==> config.mk <==
export PLATFORM = ihp-sg13g2
export DESIGN_NAME = niu_sio_rsp_rcv
export DESIGN_NICKNAME = d
export VERILOG_FILES = /design/src/rtl/niu_sio_rcv_pkg.sv /design/src/rtl/niu_sio_rsp_fifo.sv /design/src/rtl/niu_sio_rsp_rcv.sv
export SDC_FILE = /design/constraint.sdc
export NUM_CORES = 2
export LEC_CHECK = 0
export BUFFER_PORTS_ARGS = -buffer_cell sg13g2_buf_4
export CAP_MARGIN = 40
export CELL_PAD_IN_SITES_DETAIL_PLACEMENT = 1
export CELL_PAD_IN_SITES_GLOBAL_PLACEMENT = 2
export CORE_MARGIN = 35
export CORE_UTILIZATION = 44
export DETAILED_ROUTE_END_ITERATION = 7
export PLACE_DENSITY_LB_ADDON = 0.1
export REMOVE_ABC_BUFFERS = 1
export SLEW_MARGIN = 20
export SYNTH_ARGS = -nofsm -noshare
export SYNTH_HDL_FRONTEND = slang
export SYNTH_SLANG_ARGS = --single-unit
==> constraint.sdc <==
create_clock -name iol2clk -period 2.03 [get_ports iol2clk]
set_clock_uncertainty 0.2 [all_clocks]
set_input_delay 0.3045 -clock iol2clk [delete_from_list [all_inputs] [get_ports iol2clk]]
set_output_delay 0.3045 -clock iol2clk [all_outputs]
set_load 0.02 [all_outputs]
==> src/rtl/niu_sio_rcv_pkg.sv <==
// Shared types and constants for the NIU SIO response receive path.
// Provides the FIFO entry layout, the receive FSM states and the per-lane parity check.
package niu_sio_rcv_pkg;

    localparam int BEATS     = 4;
    localparam int BEAT_W    = 128;
    localparam int PAR_LANES = 8;
    localparam int LANE_W    = BEAT_W / PAR_LANES;
    localparam int PERR_W    = BEATS + 1;

    typedef enum logic {
        IDLE    = 1'b0,
        PAYLOAD = 1'b1
    } rcv_state_t;

    typedef struct packed {
        logic [BEAT_W-1:0]       hdr;
        logic [BEATS*BEAT_W-1:0] data;
        logic                    has_data;
        logic [PERR_W-1:0]       perr;
    } rsp_entry_t;

    // Even parity per 16-bit lane; any failing lane flags the whole beat.
    function automatic logic beat_par_err(input logic [BEAT_W-1:0]    data,
                                          input logic [PAR_LANES-1:0] parity);
        logic err;
        err = 1'b0;
        for (int i = 0; i < PAR_LANES; i++) begin
            err |= ((^data[i*LANE_W +: LANE_W]) != parity[i]);
        end
        return err;
    endfunction

endpackage

==> src/rtl/niu_sio_rsp_fifo.sv <==
// Small response FIFO with the head entry presented directly from storage registers.
// A pop in the same cycle as a push on a full FIFO frees the slot the push needs.
module niu_sio_rsp_fifo
    import niu_sio_rcv_pkg::*;
#(
    parameter int DEPTH = 2
) (
    input  logic       iol2clk,
    input  logic       rst_l,
    input  logic       push,
    input  rsp_entry_t push_entry,
    input  logic       pop,
    output rsp_entry_t head,
    output logic       vld,
    output logic       full,
    output logic       ovf
);

    localparam int AW = $clog2(DEPTH);

    rsp_entry_t      mem [DEPTH];
    logic [AW-1:0]   wr_ptr;
    logic [AW-1:0]   rd_ptr;
    logic [AW:0]     count;
    logic            do_push;
    logic            do_pop;

    assign vld     = (count != '0);
    assign full    = (count == (AW+1)'(DEPTH));
    assign do_pop  = pop & vld;
    assign do_push = push & (~full | do_pop);
    assign ovf     = push & full & ~do_pop;
    assign head    = mem[rd_ptr];

    always_ff @(posedge iol2clk or negedge rst_l) begin
        if (!rst_l) begin
            // NOTE: storage is reset because the head drives the outputs directly and must read as zero out of reset.
            for (int i = 0; i < DEPTH; i++) begin
                mem[i] <= '0;
            end
            wr_ptr <= '0;
            rd_ptr <= '0;
            count  <= '0;
        end else begin
            if (do_push) begin
                mem[wr_ptr] <= push_entry;
                wr_ptr      <= wr_ptr + 1'b1;
            end
            if (do_pop) begin
                rd_ptr <= rd_ptr + 1'b1;
            end
            case ({do_push, do_pop})
                2'b10:   count <= count + 1'b1;
                2'b01:   count <= count - 1'b1;
                default: count <= count;
            endcase
        end
    end

endmodule

==> src/rtl/niu_sio_rsp_rcv.sv <==
// SIO->NIU response receiver: header/payload capture, parity check, response queue.
// Define NIU_SIO_RCV_PAR_CHK_EN to build the per-lane parity checker; otherwise rsp_perr is 0.
module niu_sio_rsp_rcv
    import niu_sio_rcv_pkg::*;
#(
    parameter int DEPTH = 2
) (
    input  logic                    iol2clk,
    input  logic                    rst_l,
    input  logic                    sio_niu_hdr_vld,
    input  logic                    sio_niu_datareq,
    input  logic [BEAT_W-1:0]       sio_niu_data,
    input  logic [PAR_LANES-1:0]    sio_niu_parity,
    output logic                    rsp_vld,
    input  logic                    rsp_rdy,
    output logic [BEAT_W-1:0]       rsp_hdr,
    output logic [BEATS*BEAT_W-1:0] rsp_data,
    output logic                    rsp_has_data,
    output logic [PERR_W-1:0]       rsp_perr,
    output logic                    ovf_err,
    output logic                    proto_err
);

    rcv_state_t              state_q, state_d;
    logic [1:0]              beat_cnt_q;
    logic [BEAT_W-1:0]       hdr_q;
    logic                    hdr_perr_q;
    logic [3*BEAT_W-1:0]     data_q;
    logic [2:0]              beat_perr_q;
    logic                    par_err;
    logic                    push;
    logic                    proto_set;
    logic                    fifo_ovf;
    logic                    fifo_full;
    rsp_entry_t              push_entry;
    rsp_entry_t              head;

`ifdef NIU_SIO_RCV_PAR_CHK_EN
    assign par_err = beat_par_err(sio_niu_data, sio_niu_parity);
`else
    logic [PAR_LANES-1:0] unused_parity;
    assign unused_parity = sio_niu_parity;
    assign par_err       = 1'b0;
`endif

    // A header is honoured in either state; arriving mid-payload abandons the partial packet.
    always_comb begin
        state_d    = state_q;
        push       = 1'b0;
        proto_set  = 1'b0;
        push_entry = '0;
        if (sio_niu_hdr_vld) begin
            proto_set = (state_q == PAYLOAD);
            if (sio_niu_datareq) begin
                state_d = PAYLOAD;
            end else begin
                state_d         = IDLE;
                push            = 1'b1;
                push_entry.hdr  = sio_niu_data;
                push_entry.perr = {4'b0, par_err};
            end
        end else if (state_q == PAYLOAD && beat_cnt_q == 2'd3) begin
            state_d             = IDLE;
            push                = 1'b1;
            push_entry.hdr      = hdr_q;
            push_entry.data     = {sio_niu_data, data_q};
            push_entry.has_data = 1'b1;
            push_entry.perr     = {par_err, beat_perr_q, hdr_perr_q};
        end
    end

    always_ff @(posedge iol2clk or negedge rst_l) begin
        if (!rst_l) begin
            state_q     <= IDLE;
            beat_cnt_q  <= '0;
            hdr_q       <= '0;
            hdr_perr_q  <= 1'b0;
            data_q      <= '0;
            beat_perr_q <= '0;
            ovf_err     <= 1'b0;
            proto_err   <= 1'b0;
        end else begin
            state_q   <= state_d;
            ovf_err   <= ovf_err | fifo_ovf;
            proto_err <= proto_err | proto_set;
            if (sio_niu_hdr_vld) begin
                hdr_q      <= sio_niu_data;
                hdr_perr_q <= par_err;
                beat_cnt_q <= '0;
            end else if (state_q == PAYLOAD) begin
                beat_cnt_q <= beat_cnt_q + 1'b1;
                // Beat 3 bypasses this buffer straight into the FIFO entry.
                if (beat_cnt_q != 2'd3) begin
                    data_q[{beat_cnt_q, 7'd0} +: BEAT_W] <= sio_niu_data;
                    beat_perr_q[beat_cnt_q]              <= par_err;
                end
            end
        end
    end

    niu_sio_rsp_fifo #(.DEPTH(DEPTH)) u_fifo (
        .iol2clk    (iol2clk),
        .rst_l      (rst_l),
        .push       (push),
        .push_entry (push_entry),
        .pop        (rsp_vld & rsp_rdy),
        .head       (head),
        .vld        (rsp_vld),
        .full       (fifo_full),
        .ovf        (fifo_ovf)
    );

    assign rsp_hdr      = head.hdr;
    assign rsp_data     = head.data;
    assign rsp_has_data = head.has_data;
    assign rsp_perr     = head.perr;

    logic unused_full;
    assign unused_full = fifo_full;

endmodule

==> impl_results.md <==
- Skew-Pair Late Insertion Delay: 0.45 ns
- Total of flip-flops plus latches after synthesis: about 1800
- Tap cells: 0
- Fraction of the cycle the final worst path needs: a little over nine tenths
- CP delay by family, top: buffers and inverters
- Initial Utilization: 44.38%
- Final Hold Violating Endpoints: 0
- Average via count per standard cell: 6.400
- CP peak stage delay: 0.23 ns
- Antenna diode count: 0
- Setup repair after global routing missed its margin: yes
- Final setup slack of the worst path: between 0.08 and 0.09 ns
- Count of nets left with antenna violations after detail routing: 0
- Number of DRC markers after the initial detailed-route iteration: 1486
- Post-layout minimum cycle time: 1.946 ns
- Remaining design rule violation count: 0
- Clock transition at the registers of the reported paths: 0.03 ns
- Final wirelength: 338.3 mm
- CTS Buffer Depth: 4
- Metal2 wire length: about 180 mm
- Storage cell area: approximately 89000 µm²
- Overall track demand over capacity in global routing: 9.957%
- Synthesized instance count: 5759
- Classification of the worst-slack hold path: reg -> reg
- Count of boundary I/O pins: 790
- Startpoint class of the critical path: flop
- Critical Path Stages: 7
- First-pass GRT wire length: 483.3 mm
- Cell type of the slowest stage on the worst timing path: dfrbpq_2
- FF-to-FF path depth: 8
- Share of cells above drive strength 1: 25.66%
- TritonCTS clock tree: built
- Number of endpoints failing setup at the final stage: 0
- Count of input and output buffers: 779
- Data arrival time of the critical path: 1.44 ns
- Number of rows created at floorplan: around 150
- Outcome: finished, violations left
- Critical setup path kind: reg -> out
- Worst slew slack as a fraction of its limit: 81.87%
- Top cells by area, synth: dfrbpq_1 (60%), mux2_1 (30%), and2_1 (3.2%)
- Via count of the first global-routing pass: 56460
- Vias: 48600
- Routability congestion estimate from global placement: 0.5463
- Max Cap Violations: 0
- Cell leakage power: 10410 nW
- Layout filler cell count: 17900
- CP Buf/Inv Count: 6
- Die Outline Area: ~420000 µm²
- Endpoint class of the critical path: output port
- Clock sink count: 1812
- Gr ovfl total: 0
- Clock root buffer master: buf_16
- Reg-to-reg startpoint: state_q
- CTS buffer count: 308
- Wire length on Metal3: 157.8 mm
- Post-route setup TNS: 0 ns
- Max Clk Rate: 513.9 MHz
- Placed inst area: 163500 µm²
- Average wire length per cell after detail routing: 44.55 µm
- Pin count of the biggest net entering global routing: 17
- WHS Path Cells: 1
- P per Cell Area: between 500 and 600 nW/µm²
- Depth of the CTS H-tree: 6
- DP Wirelength: 263.0 mm
- Dominant synthesized flop cell: dfrbpq_1
- Pin slew with the least headroom to its limit: ~0.45 ns
- Required @ worst endpoint: 1.53 ns
- Cell variety after synth: 27
- Warnings from Yosys: 1
- Pins over their fanout limit: 1
- Most numerous cell on the critical path: buf_16
- Overall die height: 649.2 µm
- Failing checks: fanout limit
- Post-layout net count: 7707
- Proportion of netlist area held by the largest area contributor: 60.14%
- Synth-to-Final Area Change: 26.82%
- Number of antenna violations at the first check in global routing: 1
- Setup WS pre-CTS: -0.002213 ns
- Cell-by-cell listing of the critical path: buf_16, buf_16, buf_16, buf_16, buf_1, mux2_2, buf_4
- Seq/Total Area, Yosys: 60.14%
- Highest ir drop seen on vdd: 19930 µV
- CP Max Fanout: 8
- Cell type with the largest total area after synthesis: dfrbpq_1
- Min-Delay Startpoint: beat_perr_q[0]
- Post-Syn Area per Cell: about 26 µm²
- Critical Path Source: u_fifo.rd_ptr
- Design Area, Final: 187200 µm²
- Metal4 wire length: 1.091 mm
- Synthesized cell area: 147600 µm²
- Core Footprint: roughly 330000 µm²
- Final slew viol count: 0
- Area taken by multi-input logic gates: 51950 µm²
- Chip width: around 650 µm
- First-pass DRT Iterations: 4
[final cells by class]
type | instances | area share [%]
multi-input combinational | 3295 | 27.76
clock buffer | 337 | 8.167
sequential | 1812 | 47.42
timing repair buffer | 2016 | 16.26
inverter | 131 | 0.3809
tie | 2 | 0.007755
clock inverter | 1 | 0.005816
[what timing repair did]
| action | in CTS | in global routing |
|---|---|---|
| hold endpoints to repair | 1038 | 0 |
| setup buffers | 6 | 73 |
| endpoints found under the setup margin | 586 | 591 |
| hold buffers | 133 | 0 |
| resized for setup | 366 | 391 |
[cell families after synthesis]
| family | share of synthesized area, % |
|---|---|
| other | 0.004917 |
| buffers and inverters | 4.968 |
| AO/OA/AOI/OAI | 1.071 |
| multiplexers | 29.58 |
| XOR/XNOR | 0.03934 |
| flip-flops | 60.14 |
| AND/OR/NAND/NOR | 4.196 |
[placed cells by master (no fill, tap or decap), types with 3 or more instances in the layout]
| cell | count |
|---|---|
| nand2_1 | 172 |
| mux2_1 | 2148 |
| inv_1 | 131 |
| and2_1 | 519 |
| nand2b_1 | 4 |
| mux2_2 | 258 |
| nand3b_1 | 4 |
| xnor2_1 | 3 |
| buf_16 | 446 |
| o21ai_1 | 169 |
| dfrbpq_1 | 1811 |
| buf_4 | 746 |
| nor3_2 | 3 |
| buf_8 | 285 |
| buf_2 | 206 |
| dlygate4sd3_1 | 133 |
| buf_1 | 537 |
[power by group]
part / switching (mW) / internal, mW / total (mW)
Sequential: 1.43 / 54.2 / 55.6
Combinational: 6.72 / 12.5 / 19.2
Clock: 11.5 / 24.1 / 35.7
Total: 19.7 / 90.8 / 110
[metal layers]
| layer | part of all wire [%] | vias up | global-route usage (%) |
|---|---|---|---|
| Metal1 | - | 25050 | - |
| Metal2 | 53 | 23380 | 23.15 |
| Metal3 | 47 | 177 | 17.16 |
| Metal4 | 0.32 | 4 | 0 |
| Metal5 | 0.015 | - | 0 |
[synthesized netlist by cell type, types with 2 or more instances]
master       n
buf_8      117
nor3_2       3
and2_1     519
o21ai_1    169
buf_16      10
buf_4       51
inv_1      131
dfrbpq_1  1812
or2_1        2
nor2_1       2
nand2_1    172
xnor2_1      3
buf_2      101
nor2b_2      2
mux2_1    2406
nand2b_1     4
nand3b_1     4
nor3_1       2
buf_1      241
[worst register-to-register path: cells and delay by family, from the launching register on]
| family | cells | stage delay [ns] |
|---|---|---|
| multiplexers | 1 | 0.16 |
| AND/OR/NAND/NOR | 2 | 0.25 |
| AO/OA/AOI/OAI | 1 | 0.25 |
| flip-flops | 1 | 0.22 |
| buffers and inverters | 4 | 0.56 |
[registers in the layout, summed over array words and instances, names as in the netlist]
| register | cells |
|---|---|
| proto_err | 1 |
| u_fifo.rd_ptr | 1 |
| hdr_q | 128 |
| ovf_err | 1 |
| u_fifo.wr_ptr | 1 |
| data_q | 384 |
| u_fifo.count | 2 |
| state_q | 1 |
| u_fifo.mem | 1288 |
| beat_cnt_q | 2 |
| beat_perr_q | 3 |
[per-stage QoR]
step	cells	hold slack, ns	util [%]	total power, mW
after floorplan	5240	0.05340	-	70.94
after global placement	7046	0.06530	49.16	70.05
after detailed placement	7048	0.06873	49.16	70.23
after CTS	7525	0.04474	54.97	107.7
after global routing	7594	0.05727	56.28	113.4
final	7594	0.07573	56.28	110.5
[final timing paths]
path | end | slack (ns)
min reg2reg | beat_perr_q[0] | 0.08
max in group asynchronous | u_fifo.mem[660] | 0.14
max reg2reg | u_fifo.mem[580] | 0.27
max | rsp_hdr[10] | 0.08
min | beat_perr_q[0] | 0.08
min in group asynchronous | u_fifo.mem[529] | 0.50
Note: power is estimated with default switching activity, not from simulation.
